$ cat src/rtl/fetch_stage.sv
// fetch_stage: instruction fetch, owns the PC and reads one BRAM word per fetch_enable pulse
module fetch_stage #(
    parameter int                    ADDR_WIDTH  = 32,
    parameter int                    MEM_LATENCY = 2,
    parameter logic [ADDR_WIDTH-1:0] RESET_PC    = '0
) (
    input  logic                  clk,
    input  logic                  rstn,
    input  logic                  fetch_enable,
    input  logic                  flush,
    input  logic                  pc_we,
    input  logic [ADDR_WIDTH-1:0] pc_next,
    output logic                  mem_en,
    output logic [ADDR_WIDTH-1:0] mem_addr,
    input  logic [31:0]           mem_rdata,
    output logic [31:0]           instr,
    output logic [ADDR_WIDTH-1:0] instr_pc,
    output logic                  instr_valid,
    output logic                  fetch_done,
    output logic                  busy
);
    typedef enum logic [1:0] {IDLE, REQ, WAIT, CAPT} state_t;

    localparam logic [2:0] WAIT_LAST = 3'(MEM_LATENCY - 2);

    state_t                state;
    logic [ADDR_WIDTH-1:0] pc;
    logic [ADDR_WIDTH-1:0] req_pc;
    logic [2:0]            cnt;
    logic                  kill;

    // PC ownership plus the request/wait/capture sequence; every output is registered
    always_ff @(posedge clk or negedge rstn) begin
        if (!rstn) begin
            state       <= IDLE;
            pc          <= RESET_PC;
            req_pc      <= RESET_PC;
            cnt         <= '0;
            kill        <= 1'b0;
            mem_en      <= 1'b0;
            mem_addr    <= RESET_PC;
            instr       <= '0;
            instr_pc    <= RESET_PC;
            instr_valid <= 1'b0;
            fetch_done  <= 1'b0;
            busy        <= 1'b0;
        end else begin
            fetch_done <= 1'b0;
            if (pc_we)
                pc <= pc_next & ~ADDR_WIDTH'(3);
            else if (state == IDLE && fetch_enable)
                pc <= pc + ADDR_WIDTH'(4);
            if (busy)
                kill <= kill | flush;
            case (state)
                IDLE: begin
                    if (flush)
                        instr_valid <= 1'b0;
                    if (fetch_enable) begin
                        state    <= REQ;
                        mem_en   <= 1'b1;
                        mem_addr <= pc;
                        req_pc   <= pc;
                        busy     <= 1'b1;
                        cnt      <= '0;
                        kill     <= flush;
                    end
                end
                REQ: begin
                    mem_en <= 1'b0;
                    state  <= (MEM_LATENCY == 1) ? CAPT : WAIT;
                end
                WAIT: begin
                    cnt <= cnt + 3'd1;
                    if (cnt == WAIT_LAST)
                        state <= CAPT;
                end
                CAPT: begin
                    instr       <= mem_rdata;
                    instr_pc    <= req_pc;
                    instr_valid <= ~(kill | flush);
                    fetch_done  <= 1'b1;
                    busy        <= 1'b0;
                    state       <= IDLE;
                end
                default: state <= IDLE;
            endcase
        end
    end
endmodule

$ cat config.mk
export PLATFORM = ihp-sg13g2
export DESIGN_NAME = fetch_stage
export DESIGN_NICKNAME = d
export VERILOG_FILES = /design/src/rtl/fetch_stage.sv
export SDC_FILE = /design/constraint.sdc
export NUM_CORES = 1
export LEC_CHECK = 0
export ABC_CLOCK_PERIOD_IN_PS = 2100
export BUFFER_PORTS_ARGS = -buffer_cell sg13g2_buf_2
export CORE_ASPECT_RATIO = 0.7
export CORE_MARGIN = 22
export CORE_UTILIZATION = 57
export CTS_CLUSTER_SIZE = 6
export DETAILED_ROUTE_END_ITERATION = 8
export HOLD_SLACK_MARGIN = 0.15
export MAX_ROUTING_LAYER = Metal4
export PLACE_DENSITY = 0.95
export SYNTH_ARGS = -nofsm -noshare
export SYNTH_HDL_FRONTEND = slang
export SYNTH_SLANG_ARGS = --single-unit
$ cat constraint.sdc
create_clock -name clk -period 2.1 [get_ports clk]
set_input_delay 0.42 -clock clk [delete_from_list [all_inputs] [get_ports clk]]
set_output_delay 0.42 -clock clk [all_outputs]
set_load 0.02 [all_outputs]
==> flow_summary.toml, run 1 <==
[finish]
fill_cells = 646
num-nets-final = 749
ff_latch_area_um2 = 6470
syn_to_final_growth_pct = 30.8
n_antenna_cell = 0
drive_above_1_share = 0.330
multi_input_area_um2 = 3370

[floorplan]
start_util = 0.583
tap_cells = 0
die_x_um = 204
die_h_um = 156
io_pins = 169
dieArea_um2 = 31800
row_count = 29
fp.coreArea_um2 = 17500

[critical_path]
end_kind = "flop"
cp.buffers_inverters = 1
crit_fanout = 8
cp_cell_sequence = "nand4_1, nor4_2, buf_1, nand4_1, xor2_1, o21ai_1"
worstPathArrival_ns = 1.86
crit_family = "simple AND/OR/NAND/NOR gates"
worstSetupPathType = "flop to flop"
cpMostUsedCell = "nand4_1"
start_kind = "flop"
critPathRequiredTime_ns = 2.32
slowest_delay_ns = 0.36
cpMaxStageDelayCell = "nor4_2"

[timing]
slew_headroom = 0.858
fin_setup_tns_ns = 0
max_freq_mhz = 610
fin_crit_sh = 0.780
worstMarginPinSlew_ns = 0.356
slew_violations = 0
rsz0062_at_grt = "false"
hold_viol = 0
period_minus_slack_ns = 1.64
finalSetupViolations = 0
drv_fanout = 1
skew_ns = 0.00702

[detailed_routing]
drt-pass1-iter-count = 4
metal4_length_um = 667
wirelength_mm = 21.8
detail-route-antenna-nets = 0
wl_metal2_mm = 11.6
wl_metal3_mm = 9.54
drc = 0
vias_per_cell = 5.98
vias = 4081
drt_iter0_markers = 217
drt-wirelength-per-cell_um = 32.0

[clock_network]
cts_tree = "built"
path_clk_slew_ns = 0.03
cts_sinks = 132
clock_latency_ns = 0.36
cts-root-buf = "buf_8"
cts_hold_buf = 0
cts_max_level = 5
clk_path_buf_depth = 3
post-cts-setup-buffers = 0
numCtsBuffers = 49
cts-resized-gates = 0

[logic_synthesis]
ys_seq_area_frac = 0.633
syn_avg_cell_area_um2 = 23.1
yosys_warnings = 1
yosysMostFrequentCell = "dfrbpq_1"
synth_top_area_frac = 0.633
synth_common_cells = "dfrbpq_1, mux2_1, nand2_1, o21ai_1, buf_1"
synth-seq-cells = 132
synth_area_leader_cell = "dfrbpq_1"
syn_area_um2 = 10200
synth.area.top_cells = "dfrbpq_1, mux2_1, o21ai_1"
netlist_instances = 443
yosys_most_used_dff = "dfrbpq_1"
ys_types = 30

[global_route]
grt_pass1_wl_mm = 32.7
grt_pass1_vias = 4389
antenna_found_initial = 0
grt_overflow = 0
gr-usage-all-layers = 0.127
grt_start_max_net_pins = 17

[hold_path]
hp-class = "primary input to flop"

[pwr]
max-vdd-ir-drop_v = 0.00693
power_density_nw_per_um2 = 814
p_total_uw = 10900
leakage_uw = 0.390

[status]
outcome = "complete, but fails checks"
violations = "max-fanout violations"

[place]
numPortBuffers = 162
dpl.hpwl_mm = 16.7
gp_congestion = 0.755

[flow_run]
cap_violations = 0
stage by stage:
stage	setup WS [ns]	area, um2	hold slack (ns)	cells	util
after floorplan	0.764	10200	0.276	446	-
after global placement	0.446	11800	0.276	629	0.675
after detailed placement	0.385	11800	0.288	629	0.675
after CTS	0.481	13400	0.205	682	0.762
after global routing	0.334	13400	0.194	682	0.762
final	0.461	13400	0.221	682	0.762
kinds of logic after synthesis:
family / synth area share
AO/OA/AOI/OAI: 0.0426
flip-flops: 0.633
buffers and inverters: 0.0368
AND/OR/NAND/NOR: 0.0861
other: 0.000710
multiplexers: 0.158
XOR/XNOR: 0.0426
worst min-delay path, stage by stage:
cell	delay, ns
buf_2	0.06
nand2_1	0.04
o21ai_1	0.04
cell type report:
cell class,instances,share of cell area
Timing Repair Buffer,217,0.141
Clock inverter,4,0.00163
Sequential cell,132,0.484
Multi-Input combinational cell,261,0.252
Inverter,15,0.00611
Clock buffer,49,0.113
Tie cell,4,0.00217
final timing paths:
kind	from	to	slack [ns]	depth (start not counted)
hold reg to reg	mem_en	mem_en	0.30	2
min in group asynchronous	rstn	req_pc[25]	0.31	1
setup reg to reg	pc[6]	pc[15]	0.46	6
setup / recovery	pc[6]	pc[15]	0.46	6
max in group asynchronous	rstn	pc[16]	1.21	4
hold / removal	pc_next[31]	pc[31]	0.22	3
routing by layer:
layer,track usage,up-vias,share of wire
Metal1,-,2109,-
Metal2,0.228,1879,0.53
Metal3,0.143,93,0.44
Metal4,0.00400,0,0.031
Metal5,-,-,0
sequential cells by signal, summed over array words and instances (netlist names):
name,count
mem_en,1
kill,1
instr,32
instr_valid,1
req_pc,30
fetch_done,1
state,2
busy,1
cnt,3
instr_pc,30
pc,30
cell usage in the layout, fill, tap and decap left out:
master and instances:
dfrbpq_1 132, a21o_1 1, a22oi_1 3, inv_1 19, and4_1 3, nand3_1 9
nand2b_2 1, tielo 4, nand3b_1 1, buf_16 16, or3_1 1, nor2_1 2
buf_2 173, buf_1 44, nand2b_1 2, nor3_1 7, xor2_1 17, xnor2_1 13
nor4_1 5, o21ai_1 41, mux2_1 89, and2_1 5, a21oi_1 2, nor4_2 2
or4_1 1, buf_8 33, nand2_1 41, nand4_1 11, and3_1 2, nor2b_1 2
where the power goes:
group          switching, uW  internal, uW
Clock                    887          2260
Sequential               432          4770
Combinational           1290          1240
Note: power is estimated with default switching activity, not from simulation.
==> run 2, diff against run 1 <==
==> config.mk (replaced) <==
export PLATFORM = ihp-sg13g2
export DESIGN_NAME = fetch_stage
export DESIGN_NICKNAME = d
export VERILOG_FILES = /design/src/rtl/fetch_stage.sv
export SDC_FILE = /design/constraint.sdc
export NUM_CORES = 1
export LEC_CHECK = 0
export ABC_CLOCK_PERIOD_IN_PS = 1700
export BUFFER_PORTS_ARGS = -buffer_cell sg13g2_buf_2
export CORE_ASPECT_RATIO = 0.7
export CORE_MARGIN = 22
export CORE_UTILIZATION = 53
export CTS_CLUSTER_SIZE = 6
export DETAILED_ROUTE_END_ITERATION = 8
export HOLD_SLACK_MARGIN = 0.15
export MAX_ROUTING_LAYER = Metal4
export PLACE_DENSITY = 0.9
export SYNTH_ARGS = -nofsm -noshare
export SYNTH_HDL_FRONTEND = slang
export SYNTH_SLANG_ARGS = --single-unit
==> constraint.sdc (replaced) <==
create_clock -name clk -period 1.7 [get_ports clk]
set_input_delay 0.34 -clock clk [delete_from_list [all_inputs] [get_ports clk]]
set_output_delay 0.34 -clock clk [all_outputs]
set_load 0.02 [all_outputs]
==> flow_summary.toml, run 2 (synthesized netlist as in run 1, its figures left out) <==
[status]
outcome = "complete, but fails checks"
violations = "max-fanout violations"

[floorplan]
row_count = 30
io_pins = 169
start_util = 0.544
fp.coreArea_um2 = 18800
die_h_um = 160
die_x_um = 210
dieArea_um2 = 33600
tap_cells = 0

[global_route]
gr-usage-all-layers = 0.124
grt_pass1_vias = 4591
grt_start_max_net_pins = 17
antenna_found_initial = 0
grt_pass1_wl_mm = 34.0
grt_overflow = 0

[place]
gp_congestion = 0.736
dpl.hpwl_mm = 17.0
numPortBuffers = 162

[timing]
slew_headroom = 0.838
drv_fanout = 1
hold_viol = 0
max_freq_mhz = 657
fin_crit_sh = 0.896
rsz0062_at_grt = "false"
finalSetupViolations = 0
slew_violations = 0
fin_setup_tns_ns = 0
worstMarginPinSlew_ns = 0.406
skew_ns = 0.00921
period_minus_slack_ns = 1.52

[clock_network]
cts_tree = "built"
numCtsBuffers = 49
post-cts-setup-buffers = 0
cts_hold_buf = 21
path_clk_slew_ns = 0.02
cts-root-buf = "buf_8"
cts_max_level = 5
clk_path_buf_depth = 3
cts-resized-gates = 0
cts_sinks = 132
clock_latency_ns = 0.37

[finish]
finish.utilization = 0.743
final_cell_mix = "buf_2, dfrbpq_1, mux2_1"
syn_to_final_growth_pct = 36.6
max_flop_register = "instr"
n_antenna_cell = 0
drive_above_1_share = 0.302
largest_reg_flops = 32
num-nets-final = 789
layout_commonest_cell = "buf_2"

[hold_path]
hp-class = "primary input to flop"

[critical_path]
start_kind = "flop"
end_kind = "flop"
slowest_delay_ns = 0.31
cpMostUsedCell = "nand4_1"
cp_cell_sequence = "nand4_1, nor4_2, buf_1, nand4_1, xor2_1, o21ai_1"
cpMaxStageDelayCell = "nor4_2"
crit_fanout = 6
worstPathArrival_ns = 1.75
critPathRequiredTime_ns = 1.93
worstSetupPathType = "flop to flop"

[detailed_routing]
vias = 4245
drc = 0
detail-route-antenna-nets = 0
drt-pass1-iter-count = 4
drt_iter0_markers = 196
wirelength_mm = 23.6
vias_per_cell = 5.88
drt-wirelength-per-cell_um = 32.7

[flow_run]
cap_violations = 0

[pwr]
leakage_uw = 0.435
max-vdd-ir-drop_v = 0.00885
p_total_uw = 13600
power_density_nw_per_um2 = 975
[run 2: metrics by stage]
step	area, um2	hold WS [ns]	instances	worst slack, ns
after floorplan	10200	0.276	446	0.444
after global placement	11900	0.271	635	0.210
after detailed placement	11900	0.291	635	0.153
after CTS	13700	0.151	709	0.199
after global routing	13900	0.150	722	0.0577
final	13900	0.156	722	0.177
[run 2: final timing paths]
kind                            slack [ns]        start  cells past startpoint     endpoint
worst max-delay path                  0.18        pc[4]                      6       pc[15]
worst min-delay path                  0.16   pc_next[8]                      3        pc[8]
worst max register to register        0.18        pc[4]                      6       pc[15]
worst min register to register        0.30  instr_pc[2]                      2  instr_pc[2]
max in group asynchronous             0.94         rstn                      3        pc[6]
min in group asynchronous             0.35         rstn                      2     instr[2]
[run 2: cell type report]
cell class / count / area, um2
clock buffers: 49 / 1500
clock inverters: 4 / 21.8
fillers: 736 / 4830
inverters: 15 / 81.6
multi-input cells: 261 / 3370
flip-flops and latches: 132 / 6470
tie cells: 4 / 29.0
repair buffers: 257 / 2480
[run 2: per-layer routing]
layer	part of all wire	GRT usage	wire length [um]	vias to the layer above
Metal3	0.45	0.146	10500	74
Metal4	0.019	0.000794	438	0
Metal2	0.53	0.220	12600	1981
Metal1	-	-	-	2190
Metal5	0	-	0	-
[run 2: where the power goes]
part	switching, uW	internal, uW
Sequential	545	5890
Clock	1140	2790
Combinational	1660	1570
Total	3340	10300
[run 2: critical path: cells and delay by family, from the launching register on]
| family | cells | cell delay (ns) |
|---|---|---|
| buffers and inverters | 1 | 0.21 |
| and+or+nand+nor | 3 | 0.71 |
| xor gates and xnor gates | 1 | 0.13 |
| DFF | 1 | 0.23 |
| AOI/OAI and AO/OA | 1 | 0.10 |
==> run 3, diff against run 2 <==
--- a/config.mk
+++ b/config.mk
@@ -9,12 +9,12 @@
 export BUFFER_PORTS_ARGS = -buffer_cell sg13g2_buf_2
 export CORE_ASPECT_RATIO = 0.7
 export CORE_MARGIN = 22
-export CORE_UTILIZATION = 53
+export CORE_UTILIZATION = 40
 export CTS_CLUSTER_SIZE = 6
 export DETAILED_ROUTE_END_ITERATION = 8
 export HOLD_SLACK_MARGIN = 0.15
 export MAX_ROUTING_LAYER = Metal4
-export PLACE_DENSITY = 0.9
+export PLACE_DENSITY = 0.73
 export SYNTH_ARGS = -nofsm -noshare
 export SYNTH_HDL_FRONTEND = slang
 export SYNTH_SLANG_ARGS = --single-unit
==> flow_summary.toml, run 3 (synthesized netlist as in run 1, its figures left out) <==
[critical_path]
crit_fanout = 8
worstSetupPathType = "flop to flop"
r2r_slack_ns = 0.25
rr_worst_depth = 6
rr_startpoint = "pc[9]"
end_kind = "flop"
critPathRequiredTime_ns = 1.94
worstPathArrival_ns = 1.69
startpoint = "pc[9]"
start_kind = "flop"
r2r-end = "pc[31]"

[timing]
finalSetupViolations = 0
rsz0062_at_grt = "false"
worstMarginPinSlew_ns = 0.349
hold_viol = 0
fin_setup_tns_ns = 0
skew_ns = 0.00617
max_freq_mhz = 690
slew_violations = 0
period_minus_slack_ns = 1.45
fin_crit_sh = 0.853
slew_headroom = 0.861
drv_fanout = 1

[finish]
layout_commonest_cell = "buf_2"
n_antenna_cell = 0
max_flop_register = "instr"
syn_to_final_growth_pct = 37.4
num-nets-final = 791
final_cell_mix = "buf_2, dfrbpq_1, mux2_1"
finish.utilization = 0.557
drive_above_1_share = 0.312
largest_reg_flops = 32

[clock_network]
cts_tree = "built"
cts_max_level = 5
cts_sinks = 132
cts-root-buf = "buf_8"
cts-resized-gates = 0
clock_latency_ns = 0.36
path_clk_slew_ns = 0.02
clk_path_buf_depth = 3
numCtsBuffers = 49

[detailed_routing]
drt-wirelength-per-cell_um = 30.6
drt_iter0_markers = 183
vias_per_cell = 5.71
wirelength_mm = 22.2
drt-pass1-iter-count = 4
vias = 4131
drc = 0
detail-route-antenna-nets = 0

[hold_path]
hold_depth = 3
whs_endpoint = "pc[3]"
hp-class = "primary input to flop"
hp-start = "pc_next[3]"

[place]
numPortBuffers = 162
dpl.hpwl_mm = 17.0
gp_congestion = 0.698

[global_route]
antenna_found_initial = 0
grt_pass1_wl_mm = 33.3
grt_start_max_net_pins = 17
grt_overflow = 0
gr-usage-all-layers = 0.0978
grt_pass1_vias = 4619

[pwr]
leakage_uw = 0.823
max-vdd-ir-drop_v = 0.0308
power_density_nw_per_um2 = 960

[flow_run]
cap_violations = 0

[floorplan]
io_pins = 169
dieArea_um2 = 41800
start_util = 0.405
row_count = 35
die_h_um = 178
tap_cells = 0
die_x_um = 235
fp.coreArea_um2 = 25200

[status]
violations = "max-fanout violations"
outcome = "complete, but fails checks"
==> run 3: how the worst max path moves through the flow <==
| stage | end | slack, ns | cells past startpoint |
|---|---|---|---|
| after floorplan | pc[22] | 0.44 | 6 |
| after global placement | pc[12] | 0.23 | 6 |
| after detailed placement | pc[15] | 0.17 | 6 |
| after CTS | pc[15] | 0.13 | 6 |
| after global routing | pc[31] | 0.13 | 5 |
| final | pc[31] | 0.25 | 6 |
==> run 3: what timing repair did <==
item	in CTS	in global routing
setup endpoints to repair	0	1
hold buffers	31	5
setup buffers	0	1
hold endpoints to repair	31	5
==> run 3: cell type report <==
class	count	area, um2
Tie cell	4	29.0
Sequential cell	132	6470
Multi-Input combinational cell	261	3370
Inverter	15	81.6
Clock buffer	49	1500
Timing Repair Buffer	259	2570
Fill cell	1302	11200
Clock inverter	4	21.8
==> run 3: critical path: stages (launching register included) <==
cell	delay, ns
dfrbpq_1	0.24
and4_1	0.22
nand4_1	0.15
buf_1	0.19
nor4_1	0.29
xnor2_1	0.15
o21ai_1	0.08
==> run 3: metal layers <==
layer	GRT usage	share of wire	up-vias	routed length, um
Metal4	0	0.0044	0	97
Metal3	0.116	0.46	25	10100
Metal1	-	-	2197	-
Metal2	0.171	0.54	1909	11900
Metal5	-	0	-	0
==> run 3: power breakdown <==
part           switching (uW)  internal (uW)
registers                 514           5890
logic                    1580           1590
clock network            1110           2790
total                    3210          10300
==> run 3: stage by stage <==
step	hold slack [ns]	setup WS (ns)	cell area, um2	std cells	total power (uW)
2_1_floorplan	0.276	0.444	10200	446	8180
3_3_place_gp	0.274	0.232	11900	634	9480
3_5_place_dp	0.302	0.174	11900	634	9590
4_1_cts	0.150	0.125	13900	718	13600
5_1_grt	0.150	0.134	14000	724	14000
6_report	0.171	0.250	14000	724	13500
